This run uses the ASAP7 PDK with modified .lib files. The gates' delay, capacitance and power values were changed, so the results differ from those of the original ASAP7. The other PDK files (.lef, .gds, wire RC) are unchanged.

[src/rtl/seg7_scan4.sv]
// seg7_scan4: 4-digit multiplexed 7-segment driver with anti-ghost blanking,
// leading-zero suppression and frame-aligned value updates.
module seg7_scan4 #(
  parameter int SCAN_DIV = 250000,
  parameter int BLANK    = 4,
  parameter int HEX      = 0,
  parameter int LZB      = 1
) (
  input  logic        CLK,
  input  logic        RST,
  input  logic        LOAD,
  input  logic [15:0] DIN,
  input  logic [3:0]  DPIN,
  output logic        BUSY,
  output logic        FRAME,
  output logic [6:0]  seg,
  output logic        dp,
  output logic [3:0]  K
);
  localparam int TW = SCAN_DIV > 1 ? $clog2(SCAN_DIV) : 1;
  logic [TW-1:0] tim_q, tim_d;
  logic [1:0]    idx_q, idx_d;
  logic [15:0]   dsp_q, dsp_d;
  logic [3:0]    dps_q, dps_d;
  logic [19:0]   pend_q, pend_d;
  logic          busy_q, busy_d;
  logic          frame_q;
  logic [3:0]    k_q, k_d;
  logic [6:0]    seg_q, seg_d;
  logic          dp_q, dp_d;
  logic          wrap, bnd, blank, lz;
  logic [3:0]    nib;
  function automatic logic [6:0] glyph(input logic [3:0] n);
    case (n)
      4'h0:    glyph = 7'b1000000;
      4'h1:    glyph = 7'b1111001;
      4'h2:    glyph = 7'b0100100;
      4'h3:    glyph = 7'b0110000;
      4'h4:    glyph = 7'b0011001;
      4'h5:    glyph = 7'b0010010;
      4'h6:    glyph = 7'b0000010;
      4'h7:    glyph = 7'b1111000;
      4'h8:    glyph = 7'b0000000;
      4'h9:    glyph = 7'b0010000;
      4'hA:    glyph = 7'b0001000;
      4'hB:    glyph = 7'b0000011;
      4'hC:    glyph = 7'b1000110;
      4'hD:    glyph = 7'b0100001;
      4'hE:    glyph = 7'b0000110;
      default: glyph = 7'b0001110;
    endcase
  endfunction
  assign wrap  = tim_q == TW'(SCAN_DIV - 1);
  assign bnd   = wrap && idx_q == 2'd3;
  assign blank = tim_q < TW'(BLANK);
  assign nib   = dsp_q[{idx_q, 2'b00} +: 4];
  // A digit is a leading zero when it and every digit above it are zero.
  assign lz    = LZB != 0 && idx_q != 2'd0 && (dsp_q >> {idx_q, 2'b00}) == 16'h0;
  always_comb begin
    tim_d  = wrap ? '0 : tim_q + TW'(1);
    idx_d  = wrap ? idx_q + 2'd1 : idx_q;
    dsp_d  = dsp_q;
    dps_d  = dps_q;
    pend_d = pend_q;
    busy_d = busy_q;
    if (bnd) begin
      busy_d = 1'b0;
      if (LOAD || busy_q) {dsp_d, dps_d} = LOAD ? {DIN, DPIN} : pend_q;
    end else if (LOAD) begin
      pend_d = {DIN, DPIN};
      busy_d = 1'b1;
    end
    k_d   = blank ? 4'b1111 : ~(4'b0001 << idx_q);
    seg_d = (blank || lz || (HEX == 0 && nib > 4'd9)) ? 7'h7F : glyph(nib);
    dp_d  = blank | ~dps_q[idx_q];
  end
  always_ff @(posedge CLK or posedge RST) begin
    if (RST) begin
      tim_q   <= '0;
      idx_q   <= '0;
      dsp_q   <= '0;
      dps_q   <= '0;
      pend_q  <= '0;
      busy_q  <= 1'b0;
      frame_q <= 1'b0;
      k_q     <= 4'b1111;
      seg_q   <= 7'h7F;
      dp_q    <= 1'b1;
    end else begin
      tim_q   <= tim_d;
      idx_q   <= idx_d;
      dsp_q   <= dsp_d;
      dps_q   <= dps_d;
      pend_q  <= pend_d;
      busy_q  <= busy_d;
      frame_q <= bnd;
      k_q     <= k_d;
      seg_q   <= seg_d;
      dp_q    <= dp_d;
    end
  end
  assign BUSY  = busy_q;
  assign FRAME = frame_q;
  assign K     = k_q;
  assign seg   = seg_q;
  assign dp    = dp_q;
endmodule

[config.mk]
export PLATFORM = asap7
export DESIGN_NAME = seg7_scan4
export DESIGN_NICKNAME = d
export VERILOG_FILES = /design/src/rtl/seg7_scan4.sv
export SDC_FILE = /design/constraint.sdc
export NUM_CORES = 1
export LEC_CHECK = 0
export BUFFER_PORTS_ARGS = -buffer_cell BUFx2_ASAP7_75t_R
export CAP_MARGIN = 0
export CORE_MARGIN = 1.5
export CORE_UTILIZATION = 54
export CORNER = TC
export CTS_CLUSTER_SIZE = 24
export DETAILED_ROUTE_END_ITERATION = 10
export PLACE_DENSITY = 0.78
export SETUP_SLACK_MARGIN = 2.0
export SLEW_MARGIN = 20
export SYNTH_ARGS = -nofsm -noshare
export SYNTH_HDL_FRONTEND = slang
export SYNTH_SLANG_ARGS = --single-unit
export TC_NLDM_LIB_FILES = /design/modified/asap7sc7p5t_AO_RVT_TT_nldm_211120.lib /design/modified/asap7sc7p5t_INVBUF_RVT_TT_nldm_220122.lib /design/modified/asap7sc7p5t_OA_RVT_TT_nldm_211120.lib /design/modified/asap7sc7p5t_SIMPLE_RVT_TT_nldm_211120.lib /design/modified/asap7sc7p5t_SEQ_RVT_TT_nldm_220123.lib
[constraint.sdc]
# times in ps, capacitances in fF
create_clock -name CLK -period 520 [get_ports CLK]
set_input_delay 26 -clock CLK [delete_from_list [all_inputs] [get_ports CLK]]
set_output_delay 26 -clock CLK [all_outputs]
set_load 10 [all_outputs]
[asap7_excerpts/config.mk]
# From asap7/config.mk (excerpt)
# A value set with ?= is a default, which the design's own settings replace.
export DONT_USE_CELLS          = *x1p*_ASAP7* *xp*_ASAP7*
export DONT_USE_CELLS          += SDF* ICG*
export IO_PLACER_H             ?= M4
export IO_PLACER_V             ?= M5
export MIN_ROUTING_LAYER       ?= M2
export MIN_CLK_ROUTING_LAYER   ?= M4
export MAX_ROUTING_LAYER       ?= M7
[asap7_excerpts/tech.lef]
# From asap7/lef/asap7_tech_1x_201209.lef (excerpt)
LAYER M2
  TYPE ROUTING ;
  DIRECTION HORIZONTAL ;
  WIDTH 0.018 ;
  PITCH 0.045 0.036 ;
END M2
LAYER M3
  TYPE ROUTING ;
  DIRECTION VERTICAL ;
  PITCH 0.036 ;
  WIDTH 0.018 ;
END M3
LAYER M4
  TYPE ROUTING ;
  DIRECTION HORIZONTAL ;
  PITCH 0.048 ;
  WIDTH 0.024 ;
END M4
LAYER M5
  TYPE ROUTING ;
  DIRECTION VERTICAL ;
  PITCH 0.048 ;
  WIDTH 0.024 ;
END M5
LAYER M6
  TYPE ROUTING ;
  DIRECTION HORIZONTAL ;
  PITCH 0.064 ;
  WIDTH 0.032 ;
END M6
LAYER M7
  TYPE ROUTING ;
  DIRECTION VERTICAL ;
  PITCH 0.064 ;
  WIDTH 0.032 ;
  TYPE ROUTING ;
  DIRECTION VERTICAL ;
END M7
# From asap7/lef/asap7sc7p5t_28_R_1x_220121a.lef (excerpt)
SITE asap7sc7p5t
  CLASS CORE ;
  SIZE 0.054 BY 0.270 ;
END asap7sc7p5t
[asap7_excerpts/setRC.tcl]
# From asap7/setRC.tcl (excerpt)
# Resistance in kohm and capacitance in fF, per um of wire. Final timing uses extracted values instead.
set_layer_rc -layer M2 -resistance 4.62311E-02 -capacitance 1.84542E-01
set_layer_rc -layer M3 -resistance 3.63251E-02 -capacitance 1.53955E-01
set_layer_rc -layer M4 -resistance 2.03083E-02 -capacitance 1.89434E-01
set_layer_rc -layer M5 -resistance 1.93005E-02 -capacitance 1.71593E-01
set_layer_rc -layer M6 -resistance 1.18619E-02 -capacitance 1.76146E-01
set_layer_rc -layer M7 -resistance 1.25311E-02 -capacitance 1.47030E-01
set_wire_rc -signal -resistance 3.23151E-02 -capacitance 1.73323E-01
set_wire_rc -clock -resistance 5.13971E-02 -capacitance 1.44549E-01
[asap7_excerpts/modified/cells.lib]
/* modified .lib (not the original values) */
/* Excerpt of the modified library that the flow read. It holds, for a selection of cell families,
   the type with the most instances after synthesis of run 1. Some cells of the worst setup path
   after synthesis of run 1 are included. Delay tables are given for some arcs of that path, cut to
   the rows and columns near its slews and loads. Of an arc's conditions, only those that set its
   delay on the path are kept. Further tables are examples, with their first few index points only.
   All files have the units and conditions of the first. Everything else is left out. */
/* /design/modified/asap7sc7p5t_AO_RVT_TT_nldm_211120.lib (modified) */
library (asap7sc7p5t_AO_RVT_TT_nldm_211120) {
  delay_model : table_lookup;
  capacitive_load_unit (1,ff);
  leakage_power_unit : "1pW";
  time_unit : "1ps";
  voltage_unit : "1V";
  nom_voltage : 0.7;
  lu_table_template (delay_template_7x7_x1) {
    variable_1 : input_net_transition;
    variable_2 : total_output_net_capacitance;
  }
  power_lut_template (power_template_7x7_x1) {
    variable_1 : input_transition_time;
    variable_2 : total_output_net_capacitance;
  }
  cell (AO211x2_ASAP7_75t_R) {
    area : 0.23328;
    pin (Y) {
      direction : output;
      function : "(A1 * A2) + (B) + (C)";
      timing () {
        related_pin : "C";
        timing_sense : positive_unate;
        timing_type : combinational;
        when : "(A1 * !A2 * !B)";
        cell_rise (delay_template_7x7_x1) {
          index_1 ("20, 40");
          index_2 ("1.44, 2.88");
          values ( \
            "52.5992, 59.8344", \
            "64.937, 72.192" \
          );
        }
      }
    }
    pin (A1) {
      direction : input;
      capacitance : 0.615163;
    }
    pin (A2) {
      direction : input;
      capacitance : 0.579625;
    }
    pin (B) {
      direction : input;
      capacitance : 0.557691;
    }
    pin (C) {
      direction : input;
      capacitance : 0.584711;
    }
  }
  cell (AO21x1_ASAP7_75t_R) {
    area : 0.08748;
    leakage_power () {
      value : 70.3731;
    }
    pin (Y) {
      direction : output;
      function : "(A1 * A2) + (B)";
      internal_power () {
        related_pin : "B";
        when : "(!A1 * !A2)";
        rise_power (power_template_7x7_x1) {
          index_1 ("5, 10");
          index_2 ("0.72, 1.44, 2.88");
          values ( \
            "0.127351, 0.132459, 0.136641", \
            "0.122109, 0.126929, 0.131264" \
          );
        }
      }
    }
    pin (A1) {
      direction : input;
      capacitance : 0.378097;
    }
    pin (A2) {
      direction : input;
      capacitance : 0.387614;
    }
    pin (B) {
      direction : input;
      capacitance : 0.388101;
    }
  }
}
/* /design/modified/asap7sc7p5t_INVBUF_RVT_TT_nldm_220122.lib (modified) */
library (asap7sc7p5t_INVBUF_RVT_TT_nldm_211120) {
  lu_table_template (delay_template_7x7_x1) {
    variable_1 : input_net_transition;
    variable_2 : total_output_net_capacitance;
  }
  cell (BUFx3_ASAP7_75t_R) {
    area : 0.08748;
    leakage_power () {
      value : 118.689;
    }
    pin (Y) {
      direction : output;
      function : "A";
    }
    pin (A) {
      direction : input;
      capacitance : 0.547743;
    }
  }
  cell (BUFx6f_ASAP7_75t_R) {
    area : 0.1458;
    pin (Y) {
      direction : output;
      function : "A";
      timing () {
        related_pin : "A";
        timing_sense : positive_unate;
        timing_type : combinational;
        cell_rise (delay_template_7x7_x1) {
          index_1 ("40, 80, 160");
          index_2 ("2.88, 5.76");
          values ( \
            "30.6408, 33.7165", \
            "39.0691, 42.2891", \
            "50.1275, 53.6942" \
          );
        }
      }
    }
    pin (A) {
      direction : input;
      capacitance : 1.0465;
    }
  }
  cell (INVx1_ASAP7_75t_R) {
    area : 0.04374;
    leakage_power () {
      value : 38.8807;
    }
    pin (Y) {
      direction : output;
      function : "!A";
      timing () {
        related_pin : "A";
        timing_sense : negative_unate;
        timing_type : combinational;
        cell_rise (delay_template_7x7_x1) {
          index_1 ("5, 10");
          index_2 ("0.72, 1.44");
          values ( \
            "8.01229, 11.4158", \
            "10.0913, 13.4744" \
          );
        }
      }
    }
    pin (A) {
      direction : input;
      capacitance : 0.582732;
    }
  }
}
/* /design/modified/asap7sc7p5t_OA_RVT_TT_nldm_211120.lib (modified) */
library (asap7sc7p5t_OA_RVT_TT_nldm_211120) {
  lu_table_template (delay_template_7x7_x1) {
    variable_1 : input_net_transition;
    variable_2 : total_output_net_capacitance;
  }
  power_lut_template (power_template_7x7_x1) {
    variable_1 : input_transition_time;
    variable_2 : total_output_net_capacitance;
  }
  cell (OAI22x1_ASAP7_75t_R) {
    area : 0.1458;
    leakage_power () {
      value : 66.8587;
    }
    pin (Y) {
      direction : output;
      function : "(!A1 * !A2) + (!B1 * !B2)";
      timing () {
        related_pin : "A1";
        timing_sense : negative_unate;
        timing_type : combinational;
        cell_rise (delay_template_7x7_x1) {
          index_1 ("5, 10");
          index_2 ("0.72, 1.44, 2.88");
          values ( \
            "12.3889, 15.9355, 22.8604", \
            "13.8835, 17.4407, 24.422" \
          );
        }
      }
      internal_power () {
        related_pin : "B2";
        when : "(!A1 * A2 * !B1)";
        rise_power (power_template_7x7_x1) {
          index_1 ("5, 10");
          index_2 ("0.72, 1.44, 2.88");
          values ( \
            "0.44797, 0.448948, 0.450765", \
            "0.440878, 0.441049, 0.445936" \
          );
        }
      }
    }
    pin (A1) {
      direction : input;
      capacitance : 0.770594;
    }
    pin (A2) {
      direction : input;
      capacitance : 0.869904;
    }
    pin (B1) {
      direction : input;
      capacitance : 0.704699;
    }
    pin (B2) {
      direction : input;
      capacitance : 0.807689;
    }
  }
}
/* /design/modified/asap7sc7p5t_SIMPLE_RVT_TT_nldm_211120.lib (modified) */
library (asap7sc7p5t_SIMPLE_RVT_TT_nldm_211120) {
  lu_table_template (delay_template_7x7_x1) {
    variable_1 : input_net_transition;
    variable_2 : total_output_net_capacitance;
  }
  cell (AND3x1_ASAP7_75t_R) {
    area : 0.08748;
    leakage_power () {
      value : 70.532;
    }
    pin (Y) {
      direction : output;
      function : "(A * B * C)";
    }
    pin (A) {
      direction : input;
      capacitance : 0.471804;
    }
    pin (B) {
      direction : input;
      capacitance : 0.442412;
    }
    pin (C) {
      direction : input;
      capacitance : 0.441832;
    }
  }
  cell (AND5x1_ASAP7_75t_R) {
    area : 0.11664;
    pin (Y) {
      direction : output;
      function : "(A * B * C * D * E)";
      timing () {
        related_pin : "A";
        timing_sense : positive_unate;
        timing_type : combinational;
        cell_rise (delay_template_7x7_x1) {
          index_1 ("10, 20, 40");
          index_2 ("5.76, 11.52, 23.04");
          values ( \
            "87.6313, 124.32, 195.626", \
            "91.2313, 127.972, 199.226", \
            "99.56, 136.325, 207.591" \
          );
        }
      }
    }
    pin (A) {
      direction : input;
      capacitance : 0.412363;
    }
    pin (B) {
      direction : input;
      capacitance : 0.37413;
    }
    pin (C) {
      direction : input;
      capacitance : 0.373387;
    }
    pin (D) {
      direction : input;
      capacitance : 0.374538;
    }
    pin (E) {
      direction : input;
      capacitance : 0.404019;
    }
  }
  cell (NAND2x1_ASAP7_75t_R) {
    area : 0.08748;
    leakage_power () {
      value : 52.9166;
    }
    pin (Y) {
      direction : output;
      function : "(!A) + (!B)";
      timing () {
        related_pin : "A";
        timing_sense : negative_unate;
        timing_type : combinational;
        cell_rise (delay_template_7x7_x1) {
          index_1 ("5, 10, 20");
          index_2 ("0.72, 1.44");
          values ( \
            "19.6127, 25.2151", \
            "22.8548, 28.6411", \
            "29.7688, 35.446" \
          );
        }
      }
    }
    pin (A) {
      direction : input;
      capacitance : 0.861459;
    }
    pin (B) {
      direction : input;
      capacitance : 0.861588;
    }
  }
  cell (NOR2x1_ASAP7_75t_R) {
    area : 0.08748;
    leakage_power () {
      value : 33.6457;
    }
    pin (Y) {
      direction : output;
      function : "(!A * !B)";
      timing () {
        related_pin : "A";
        timing_sense : negative_unate;
        timing_type : combinational;
        cell_rise (delay_template_7x7_x1) {
          index_1 ("5, 10, 20");
          index_2 ("0.72, 1.44, 2.88");
          values ( \
            "12.9146, 16.8187, 24.5098", \
            "15.0069, 18.9418, 26.6729", \
            "18.3289, 22.7074, 30.4799" \
          );
        }
      }
    }
    pin (A) {
      direction : input;
      capacitance : 0.941278;
    }
    pin (B) {
      direction : input;
      capacitance : 0.956149;
    }
  }
  cell (OR3x1_ASAP7_75t_R) {
    area : 0.08748;
    leakage_power () {
      value : 62.2355;
    }
    pin (Y) {
      direction : output;
      function : "(A) + (B) + (C)";
      timing () {
        related_pin : "A";
        timing_sense : positive_unate;
        timing_type : combinational;
        cell_rise (delay_template_7x7_x1) {
          index_1 ("5, 10");
          index_2 ("0.72, 1.44");
          values ( \
            "16.4978, 20.2926", \
            "18.5757, 22.3633" \
          );
        }
      }
    }
    pin (A) {
      direction : input;
      capacitance : 0.425886;
    }
    pin (B) {
      direction : input;
      capacitance : 0.398205;
    }
    pin (C) {
      direction : input;
      capacitance : 0.398411;
    }
  }
  cell (TIEHIx1_ASAP7_75t_R) {
    area : 0.04374;
    leakage_power () {
      value : 0.298123;
    }
    pin (H) {
      direction : output;
      function : "1";
    }
  }
  cell (XOR2x2_ASAP7_75t_R) {
    area : 0.16038;
    leakage_power () {
      value : 134.005;
    }
    pin (Y) {
      direction : output;
      function : "(A * !B) + (!A * B)";
      timing () {
        related_pin : "A";
        timing_sense : positive_unate;
        timing_type : combinational;
        when : "!B";
        cell_rise (delay_template_7x7_x1) {
          index_1 ("5, 10");
          index_2 ("1.44, 2.88, 5.76");
          values ( \
            "38.5235, 45.0569, 56.2541", \
            "40.5409, 47.0699, 58.2669" \
          );
        }
      }
    }
    pin (A) {
      direction : input;
      capacitance : 0.764295;
    }
    pin (B) {
      direction : input;
      capacitance : 0.806786;
    }
  }
}
/* /design/modified/asap7sc7p5t_SEQ_RVT_TT_nldm_220123.lib (modified) */
library (asap7sc7p5t_SEQ_RVT_TT_nldm_220123) {
  lu_table_template (delay_template_7x7) {
    variable_1 : input_net_transition;
    variable_2 : total_output_net_capacitance;
  }
  power_lut_template (passive_power_template_7x1) {
    variable_1 : input_transition_time;
  }
  cell (DFFASRHQNx1_ASAP7_75t_R) {
    area : 0.37908;
    leakage_power () {
      value : 115.422;
    }
    pin (QN) {
      direction : output;
      function : "IQN";
      timing () {
        related_pin : "CLK";
        timing_sense : non_unate;
        timing_type : rising_edge;
        cell_rise (delay_template_7x7) {
          index_1 ("5, 10");
          index_2 ("2.88, 5.76");
          values ( \
            "125.453, 152.68", \
            "128.79, 156.018" \
          );
        }
      }
    }
    pin (CLK) {
      direction : input;
      capacitance : 0.36569;
      internal_power () {
        when : "(!D * !RESETN * !SETN * !QN)";
        rise_power (passive_power_template_7x1) {
          index_1 ("5, 10");
          values ( \
            "0.464604, 0.459548" \
          );
        }
      }
    }
    pin (D) {
      direction : input;
      capacitance : 0.443726;
    }
    pin (RESETN) {
      direction : input;
      capacitance : 0.584434;
    }
    pin (SETN) {
      direction : input;
      capacitance : 0.852766;
    }
    ff (IQN,IQNN) {
      clear : "!SETN";
      clocked_on : "CLK";
      next_state : "!D";
      preset : "!RESETN";
    }
  }
}
(results with the modified .lib)
======== Word-level counts from Yosys, hierarchy flattened ========
Memories as Yosys holds them, arrays and structs flattened.
Index checks and enable logic that the tools add are counted.
storage, ports and cells
  output and inout port bits .............. 14
  register bits ........................... 74
  memories kept ........................... 1
  input bits .............................. 23
  memory bits (read-only) ................. 112
memory list
  memory            depth  bits a word  read ports  clocked after memory_dff  wr ports  RTL line  text
  (name not given)  16     7            1           0                         0         34        case (n)
cells by class
  $lt $le $gt $ge ......................... 3
  add/subtract/negate cells ............... 2
  reductions and logical operators ........ 9
  shift-type cells ........................ 3
  mux-type cells .......................... 8
  bitwise gates (word level) .............. 3
  equality and inequality tests ........... 2
operators with widths
  operator                 number
  $mux W20                 1
  $add A18 B1 Y18 const B  1
  $eq A18 B18 Y1 const B   1
  $lt A18 B3 Y1 const B    1
  $mux W18                 1
  $logic_not A16 Y1        1
  $shiftx A16 B5 Y4        1
  $shr A16 B4 Y16          1
  $mux W7                  1
  $gt A4 B4 Y1 const B     1
  $mux W4                  1
  $not A4 Y4               1
  $reduce_bool A2 Y1       2
  $shl A1 B2 Y4 const A    1
  $logic_or A1 B1 Y1       3
  $lt A2 B3 Y1 const B     1
  $mux W1                  3
  $add A2 B1 Y2 const B    1
  $bmux W1 S2              1
  $eq A2 B2 Y1 const B     1
  $logic_and A1 B1 Y1      2
  $reduce_and A2 Y1        1
  $not A1 Y1               1
  $or A1 B1 Y1             1

======== Longest topological paths before layout ========
Gate-level depths: netlist of run 1.
  depth in word-level cells ............... 6
  depth in mapped cells ................... 8

======== Worst setup path after synthesis of run 1 ========
OpenSTA, ideal clock, no wires.
  path type ............................... reg-to-reg
  start point ............................. register idx_q[0]
  end point ............................... register seg_q[3], in the netlist seg[3]
  path buffers ............................ 1
  arrival time ............................ 460.3 ps
  cell stages (with the launch flop) ...... 7
  clock period less this slack ............ 512.1 ps
  setup time .............................. 51.9 ps
  path slack .............................. 7.9 ps
  cells stage by stage .................... DFFASRHQNx1 BUFx6f AND2x2 AO211x2 AND5x1 AO221x2 AO211x2
between the ends
  longest elaborated chain between the ends .. 6
  elaborated cells on any way between the ends .. 10
RTL lines
  item                                                                    RTL line  text
  from (decl)                                                             22        logic [1:0] idx_q, idx_d;
  from (signal assigned)                                                  91        idx_q <= idx_d;
  parallel branches: the longest is 5 deep, another holds $mem_v2 Z16 W7  n/a
  $mux W7 (*)                                                             74        seg_d = (blank || lz || (HEX == 0 && nib > 4'd9)) ? 7'h7F : glyph(nib);
  via seg_d[3]                                                            29        logic [6:0] seg_q, seg_d;
  to (signal assigned)                                                    98        seg_q <= seg_d;
  to (decl)                                                               29
Mark *: on every way through the listed nets, which the timed path passes.
A chain may end at the register's enable or synchronous reset.

======== Final worst setup path of run 1 ========
Same ends and word-level chain as after synthesis.

======== The excerpt's cells in the synthesized netlist of run 1 ========
instances and area
  library cell                   number  total area (µm²)
  DFFASRHQNx1                    74      28.052
  INVx1                          41      1.793
  AO21x1                         33      2.887
  BUFx3                          24      2.100
  AND3x1                         23      2.012
  OAI22x1                        20      2.916
  OR3x1                          9       0.787
  AO211x2                        8       1.866
  XOR2x2                         8       1.283
  NAND2x1                        7       0.612
  BUFx6f                         6       0.875
  NOR2x1                         5       0.437
  AND5x1                         4       0.467
  TIEHIx1                        1       0.044
  types not in the excerpt (23)  111     12.247
  total                          374     58.378

======== Slew, load and delay along the worst setup path after synthesis of run 1 ========
OpenSTA, ideal clock, no wires.
launch
  path type ............................... reg-to-reg
  launch clock arrival .................... 0.0 ps
arcs
  library cell  arc        edges         slew at the input (ps)  fanout  load capacitance (fF)  arc delay (ps)
  DFFASRHQNx1   CLK -> QN  rise -> rise  0.0                     7       4.27                   135.3
  BUFx6f        A -> Y     rise -> rise  98.2                    10      4.95                   44.0
  AND2x2        B -> Y     rise -> rise  18.0                    2       1.14                   35.5
  AO211x2       B -> Y     rise -> rise  18.4                    3       1.66                   55.9
  AND5x1        A -> Y     rise -> rise  30.4                    1       0.33                   60.9
  AO221x2       B2 -> Y    rise -> rise  21.2                    6       2.45                   69.1
  AO211x2       C -> Y     rise -> rise  39.5                    1       0.44                   59.6
end of the path
  arrival time ............................ 460.3 ps
  required time ........................... 468.1 ps
  path slack .............................. 7.9 ps

(results with the modified .lib)
==> results of run 1 <==
==> timing repair <==
action	in CTS	in global routing
setup buffers	0	12
hold endpoints to repair	80	9
setup endpoints to repair	0	1
hold buffers	45	9
resized for setup	0	11
==> area by class of cell <==
| class | instances | share of cell area (%) |
|---|---|---|
| clock buffer | 14 | 1.72 |
| clock inverter | 2 | 0.185 |
| tap | 76 | 3.12 |
| tie | 74 | 4.56 |
| timing repair buffer | 129 | 14.2 |
| inverter | 42 | 2.77 |
| sequential | 74 | 39.5 |
| multi-input combinational | 205 | 33.9 |
==> power groups by stage <==
stage | combinational [mW] | sequential, mW | clock [mW]
final | 0.0568 | 0.222 | 0.0836
after global placement | 0.0483 | 0.229 | 0
after CTS | 0.0542 | 0.222 | 0.0846
after detailed placement | 0.0487 | 0.229 | 0
after floorplan | 0.0472 | 0.229 | 0
after global routing | 0.0601 | 0.222 | 0.0899
==> worst max-delay path, delay by kind of cell (launching register included) <==
kind / cells / cell delay, ps
buf+inv: 1 / 41
compound gates: 3 / 197
flops: 1 / 133
simple gates: 2 / 105
==> sequential cells by signal, indices dropped and copies added, names as in the netlist <==
register and cells:
tim_q 18, FRAME 1, dps_q 4, dsp_q 16
idx_q 2, dp 1, BUSY 1, K 4
seg 7, pend_q 20
==> cells by family after synthesis <==
kind of cell              synth area share, %
AOI/OAI and AO/OA                        22.9
buffers and inverters                    11.0
and+or+nand+nor                          15.0
DFF                                      48.1
xor gates and xnor gates                 3.02
other                                  0.0749
==> metrics by stage <==
step	power (mW)	setup TNS, ps
2_1_floorplan	0.277	0
3_5_place_dp	0.278	0
6_report	0.363	0
3_3_place_gp	0.278	0
5_1_grt	0.372	-5.20
4_1_cts	0.361	0
==> cells in the mapped netlist (all sizes together) (6+ instances only) <==
master	number	area share [%]
OR4	6	1.1
AOI22	20	5.0
BUF	52	7.8
XOR2	8	2.2
AO211	8	3.2
INV	42	3.2
AND4	7	1.2
OR3	9	1.3
AO21	33	4.9
NAND2	7	1.0
AND2	21	3.1
DFFASRHQN	74	48
OAI21	7	1.4
AND3	24	3.6
OAI22	20	5.0
==> routing by layer <==
metal / wire length, µm / share of wire (%)
M2: 375 / 38
M3: 492 / 50
M4: 86 / 8.7
M5: 37 / 3.7
M6: 0 / 0
M7: 0 / 0
==> how the worst max path moves through the flow <==
| stage | slack [ps] | to | start | cells past startpoint |
|---|---|---|---|---|
| 5_1_grt | -5 | seg[3] | idx_q[0] | 6 |
| 4_1_cts | 4 | seg[3] | idx_q[0] | 6 |
| 2_1_floorplan | 8 | seg[3] | idx_q[0] | 6 |
| 3_3_place_gp | 14 | seg[3] | idx_q[0] | 6 |
| 6_report | 6 | seg[3] | idx_q[0] | 6 |
| 3_5_place_dp | 5 | seg[3] | idx_q[0] | 6 |
==> results_dict.tcl, run 1 <==
set metrics [dict create \
    period_minus_slack_ps 514 \
    p_comb_share_pct 15.7 \
    insertion_delay_ps 78 \
    fmax_ghz 1.95 \
    mostFrequentLayoutCell "BUFx2" \
    routed_via_density 6.35 \
    rows 38 \
    hold_class "primary input to flop" \
    dpl.hpwl_um 682 \
    r2r_cells 6 \
    die-height_um 13.4 \
    hold_start "DPIN[1]" \
    synthFlopType "DFFASRHQNx1" \
    stdcell_count 616 \
    use_m4_pct 2.36 \
    worstSetupPathType "flop to flop" \
    grt_overflow_total 0 \
    rsz0062_at_grt "yes" \
    p_seq_share_pct 61.3 \
    ant_nets 0 \
    min_delay_worst_endpoint "dps_q[1]" \
    drv_cap 0 \
    crit_top_cell "AO211x2" \
    path_max_fanout 8 \
    drc 0 \
    pre_cts_ws_ps 4.56 \
    r2r_slack_ps 6 \
    finalWorstSetupSlack_ps 6.24 \
    place_area_um2 64.2 \
    routedWlPerCell_um 1.61 \
    cts-root-buf "BUFx2" \
    h-tree-depth 3 \
    status "completed" \
    start_util_pct 54.9 \
    fp.coreArea_um2 106 \
    synth.avg_cell_area_um2 0.156 \
    power.internal_mw 0.284 \
    dp_cells 533 \
    finClkSkew_ps 7.82 \
    io_pins 37 \
    antenna_cells 0 \
    required_ps 562 \
    clk_pin_slew_ps 38 \
    timing.final.crit_share_pct 98.8 \
    hold_slack_ps 7.13 \
    ys_types 37 \
    crit_chain "BUFx6f, AND2x2, AO211x2, AND5x1, AO221x2, AO211x2" \
    grt_use_m3_pct 13.2 \
    syn_inst 374 \
    grt_pass1_wl_um 1610 \
    cpMaxStageDelayCell "DFFASRHQNx1" \
    final_util_pct 66.7 \
    pwr-share-clk_pct 23.1 \
    cpPeakStageDelay_ps 133 \
    drv_slew 0 \
    report.final.hold_viol_count 0 \
    synth_area_um2 58.4 \
    timing.rr.end "seg[3]" \
    cts_tree "done" \
    power_density_nw_per_um2 5110 \
    crit_arrival_ps 556 \
    dr_total_vias 3910 \
    crit_path_start_kind "flop" \
    leakage_nw 27.9 \
    async_flop_share_pct 100 \
    cp-end-kind "flop" \
    relSlewSlack_pct 32.8 \
    final_area_um2 71.0 \
    ys_seq_area_share_pct 48.1 \
    drtPass1Iterations 4 \
    grt_pass1_vias 3510 \
    min_path_cells 5 \
    seq_area_um2 28.1 \
    tightest_slew_ps 215 \
    r2r-start "idx_q[0]" \
    cts.sinks 74 \
    clock_path_buffers 2 \
    nets 558 \
    drive_gt1_share_pct 37.6 \
    grt_use_total_pct 6.72 \
    swShare_pct 21.6 \
    fillers 529 \
    busiest_layer "M2" \
    ys_seq_elements 74 \
    port_buffers 36 \
    drt-initial-drc-count 61 \
    die_x_um 13.4 \
    syn_to_final_growth_pct 21.6 \
    multi_input_area_um2 24.1 \
    switching_power_mw 0.0782 \
    irDropWorstVdd_uv 2250 \
    layout_common_cells "102 x BUFx2, 74 x DFFASRHQNx1, 74 x TIEHIx1" \
    synth-warning-count 1 \
    gp_congestion 0.528 \
    grt_max_degree 43 \
    cts_buffers 9 \
    grtUsagem2_pct 15.0 \
    dieArea_um2 179 \
    finalWirelength_um 992 \
    finalSetupViolCount 0 \
]
(Power assumes the default switching activity.)
==> run 2: changes to the inputs <==
Settings changed: CORE_ASPECT_RATIO from default to 1.1, PLACE_DENSITY 0.78 to default, PLACE_DENSITY_LB_ADDON from default to 0.12.
(results with the modified .lib)
==> run 2 against run 1 <==
Compared with the run above: global-route usage rose by 0.074 points; flip-flop and latch count did not move; combinational power barely moved; critical endpoint unchanged; non-clock buffer count increased by 1.
==> results_dict.tcl, run 2 (same netlist as run 1, synthesis figures left out) <==
set metrics [dict create \
    status "completed" \
    required_ps 562 \
    die_x_um 12.9 \
    crit_path_start_kind "flop" \
    grt_use_total_pct 6.80 \
    cts_buffers 9 \
    clk_pin_slew_ps 38 \
    report.final.hold_viol_count 0 \
    rows 39 \
    worstSetupPathType "flop to flop" \
    routed_via_density 6.34 \
    start_util_pct 56.1 \
    place_area_um2 64.4 \
    power_density_nw_per_um2 5060 \
    syn_to_final_growth_pct 21.9 \
    port_buffers 36 \
    nets 559 \
    leakage_nw 28.1 \
    crit_arrival_ps 551 \
    cts_tree "done" \
    fp.coreArea_um2 104 \
    dr_total_vias 3918 \
    largestRegisters "pend_q x20, tim_q x18, dsp_q x16" \
    grt_overflow_total 0 \
    hold_slack_ps 6.47 \
    drv_cap 0 \
    hold_start "DIN[11]" \
    layout_common_cells "102 x BUFx2, 74 x DFFASRHQNx1, 74 x TIEHIx1" \
    grt_max_degree 43 \
    fillers 541 \
    timing.rr.end "seg[3]" \
    dieArea_um2 180 \
    grt_pass1_vias 3451 \
    finClkSkew_ps 6.51 \
    h-tree-depth 3 \
    dpl.hpwl_um 690 \
    finalSetupViolCount 0 \
    final_util_pct 68.4 \
    period_minus_slack_ps 509 \
    insertion_delay_ps 76 \
    final_area_um2 71.2 \
    min_path_cells 5 \
    drv_slew 0 \
    finalWirelength_um 1010 \
    hold_class "primary input to flop" \
    r2r-start "idx_q[0]" \
    finalWorstSetupSlack_ps 11.2 \
    fmax_ghz 1.97 \
    pre_cts_ws_ps 9.41 \
    cp-end-kind "flop" \
    gp_congestion 0.523 \
    io_pins 37 \
    irDropWorstVdd_uv 2910 \
    drtPass1Iterations 3 \
    min_delay_worst_endpoint "dsp_q[11]" \
    drt-initial-drc-count 111 \
    tightest_slew_ps 223 \
    crit_start "idx_q[0]" \
    relSlewSlack_pct 30.3 \
    rsz0062_at_grt "yes" \
    drive_gt1_share_pct 37.4 \
    largest_reg_flops 20 \
    die-height_um 13.9 \
    path_max_fanout 7 \
    cts-root-buf "BUFx2" \
    timing.final.crit_share_pct 97.8 \
    r2r_slack_ps 11 \
    drc 0 \
    mostFrequentLayoutCell "BUFx2" \
    clock_path_buffers 2 \
    grt_pass1_wl_um 1620 \
    ant_nets 0 \
    antenna_cells 0 \
    cts.sinks 74 \
    r2r_cells 7 \
    routedWlPerCell_um 1.63 \
    regMostFlops "pend_q" \
]
==> run 2: power by group <==
group	switching, mW	internal, mW	leakage, nW	total, mW
logic	0.0283	0.0285	22.5	0.0568
registers	0.00341	0.219	4.88	0.222
clock network	0.0474	0.0337	0.789	0.0811
total	0.0791	0.281	28.1	0.360
==> run 2: timing repair <==
action                     in CTS  in global routing
hold buffers                   44                 12
setup buffers                   0                 12
resized for setup               0                  8
setup endpoints to repair       0                  1
hold endpoints to repair       72                 12
==> run 2: critical path, cell delays in order, from the launching register on <==
cell	delay, ps
DFFASRHQNx1	123
BUFx6f	33
BUFx6f	25
AND2x4	32
AO211x2	50
AND5x1	67
AO221x2	76
AO211x2	67
==> run 2: worst max path at each step <==
stage | slack [ps] | endpoint
4_1_cts | 8 | seg[3]
3_3_place_gp | 18 | seg[3]
2_1_floorplan | 8 | seg[3]
6_report | 11 | seg[3]
3_5_place_dp | 9 | seg[3]
5_1_grt | -3 | seg[3]
==> run 2: metal layers <==
| layer | up-vias | routed length [µm] | GRT usage, % |
|---|---|---|---|
| M2 | 2221 | 395 | 15.0 |
| M1 | 1520 | - | - |
| M4 | 30 | 65 | 2.16 |
| M3 | 147 | 512 | 13.9 |
| M6 | 0 | 0 | 0 |
| M5 | 0 | 32 | 2.27 |
| M7 | - | 0 | 0 |
==> run 2: final cells by class <==
type | count | area (µm²) | share of cell area (%)
inverter | 42 | 1.88 | 2.64
clock inverter | 3 | 0.175 | 0.246
tap | 78 | 2.27 | 3.20
sequential | 74 | 28.1 | 39.4
clock buffer | 12 | 1.08 | 1.52
tie | 74 | 3.24 | 4.55
timing repair buffer | 130 | 10.3 | 14.5
multi-input combinational | 205 | 24.1 | 33.9
==> run 2: through the flow <==
step	total power [mW]	TNS (ps)	cells
after floorplan	0.277	0	447
after global placement	0.278	0	535
after detailed placement	0.278	0	535
after CTS	0.358	0	594
after global routing	0.370	-3.27	618
final	0.360	0	618
==> run 3: changes to the inputs <==
Settings changed: CORE_MARGIN 1.5 to 1.2.
(results with the modified .lib)
==> run 3 against run 2 <==
Compared with the run above: sequential power barely moved; utilization fell by 0.65 points; count of clock-buffer cells in the layout increased by 1; hold slack barely moved; critical path depth fell by 2; sequential share of layout area increased by 0.60 points; final cell count down 0.81%; flip-flop and latch count is the same; cell area fell by 1.5%; critical path type unchanged; highest routed layer unchanged.
==> results_dict.tcl, run 3 (same netlist as run 1, synthesis figures left out) <==
set metrics [dict create \
    drtPass1Iterations 3 \
    highest_layer "M5" \
    crit_chain "INVx1, AO211x2, AND5x1, AO221x2, AO211x2" \
    m4_length_um 67 \
    port_buffers 36 \
    crit_path_start_kind "flop" \
    pwr-share-clk_pct 21.7 \
    ant_nets 0 \
    grt_overflow_total 0 \
    h-tree-depth 3 \
    drt-initial-drc-count 107 \
    p_comb_share_pct 15.8 \
    tightest_slew_ps 218 \
    cp-end-kind "flop" \
    dr_total_vias 3844 \
    drive_gt1_share_pct 36.4 \
    layout_common_cells "107 x BUFx2, 74 x DFFASRHQNx1, 74 x TIEHIx1" \
    dpl.hpwl_um 691 \
    critPathBufInv 1 \
    finClkSkew_ps 6.80 \
    dp_cells 538 \
    fin_setup_tns_ps 0 \
    largestRegisters "pend_q x20, tim_q x18, dsp_q x16" \
    stdcell_count 613 \
    start_util_pct 56.4 \
    clk_pin_slew_ps 37 \
    report.final.hold_viol_count 0 \
    cts-root-buf "BUFx2" \
    grt_use_total_pct 7.55 \
    nets 553 \
    rsz0062_at_grt "yes" \
    wl_m3_um 510 \
    drv_cap 0 \
    drv_slew 0 \
    final_util_pct 67.7 \
    insertion_delay_ps 77 \
    p_seq_share_pct 62.5 \
    die_x_um 12.3 \
    timing.final.crit_share_pct 98.3 \
    routed_via_density 6.27 \
    dieArea_um2 164 \
    largest_reg_flops 20 \
    hold_slack_ps 6.47 \
    drc 0 \
    cts.sinks 74 \
    grt_pass1_wl_um 1630 \
    switching_power_mw 0.0780 \
    mostFrequentLayoutCell "BUFx2" \
    status "completed" \
    io_pins 37 \
    grt_pass1_vias 3585 \
    gp_congestion 0.521 \
    required_ps 563 \
    leakage_nw 26.6 \
    finalSetupViolCount 0 \
    hold_class "primary input to flop" \
    period_minus_slack_ps 511 \
    relSlewSlack_pct 31.7 \
    finalWirelength_um 976 \
    cpPeakStageDelay_ps 135 \
    routedWlPerCell_um 1.59 \
    cpMaxStageDelayCell "DFFASRHQNx1" \
    power.internal_mw 0.278 \
    rows 39 \
    syn_to_final_growth_pct 20.1 \
    wl_m2_um 367 \
    fp.coreArea_um2 103 \
    power_density_nw_per_um2 5080 \
    irDropWorstVdd_uv 2280 \
    antenna_cells 0 \
    crit_arrival_ps 554 \
    regMostFlops "pend_q" \
    cts_buffers 9 \
    fmax_ghz 1.96 \
    worstSetupPathType "flop to flop" \
    clock_path_buffers 2 \
    grt_max_degree 44 \
    crit_family "compound AO/OA/AOI/OAI gates" \
    die-height_um 13.3 \
    swShare_pct 21.9 \
    cts_tree "done" \
    crit_top_cell "AO211x2" \
    path_max_fanout 10 \
]
run 3: layout make-up:
type / count / area [µm²]
clock buffer: 13 / 1.05
clock inverter: 3 / 0.175
fill: 533 / 33.4
inverter: 42 / 1.88
multi-input combinational: 205 / 23.9
sequential: 74 / 28.1
tap: 78 / 2.27
tie: 74 / 3.24
timing repair buffer: 124 / 9.58
run 3: worst reg2reg max path, stage delays in order, from the launching register on:
cell and delay (ps):
DFFASRHQNx1 135, INVx1 56, AO211x2 84, AND5x1 68, AO221x2 73, AO211x2 63
run 3: worst paths after layout:
check | startpoint | endpoint | slack (ps) | depth (start not counted)
worst max-delay path | idx_q[1] | seg[3] | 9 | 5
worst min-delay path | DPIN[0] | dps_q[0] | 6 | 5
worst max register to register | idx_q[1] | seg[3] | 9 | 5
worst min register to register | dps_q[2] | dps_q[2] | 101 | 1
max in group asynchronous | RST | dsp_q[15] | 402 | 6
min in group asynchronous | RST | seg[1] | 7 | 5
run 3: routing by layer:
layer  vias up  track usage [%]
M7           -                0
M6           0                0
M5           0             2.39
M4          28             2.34
M3         157             15.9
M2        2150             16.3
M1        1509                -
run 3: through the flow:
| step | worst slack [ps] | total power, mW | cell area (µm²) |
|---|---|---|---|
| after detailed placement | 5.98 | 0.278 | 64.6 |
| after floorplan | 7.86 | 0.277 | 61.6 |
| after CTS | 4.69 | 0.356 | 69.2 |
| after global routing | -6.40 | 0.367 | 70.1 |
| final | 8.90 | 0.356 | 70.1 |
| after global placement | 17.6 | 0.278 | 64.6 |
run 3: what timing repair did:
item / 4_1_cts / 5_1_grt
setup endpoints to repair: 0 / 1
hold buffers: 47 / 12
setup buffers: 0 / 0
endpoints found under the hold margin: 71 / 11
gates resized for setup: 0 / 1
run 3: power groups by stage:
stage / clock, mW / sequential (mW) / combinational [mW]
after CTS: 0.0788 / 0.222 / 0.0545
after global placement: 0 / 0.229 / 0.0481
final: 0.0771 / 0.222 / 0.0563
after detailed placement: 0 / 0.230 / 0.0486
after global routing: 0.0847 / 0.222 / 0.0594
after floorplan: 0 / 0.229 / 0.0472
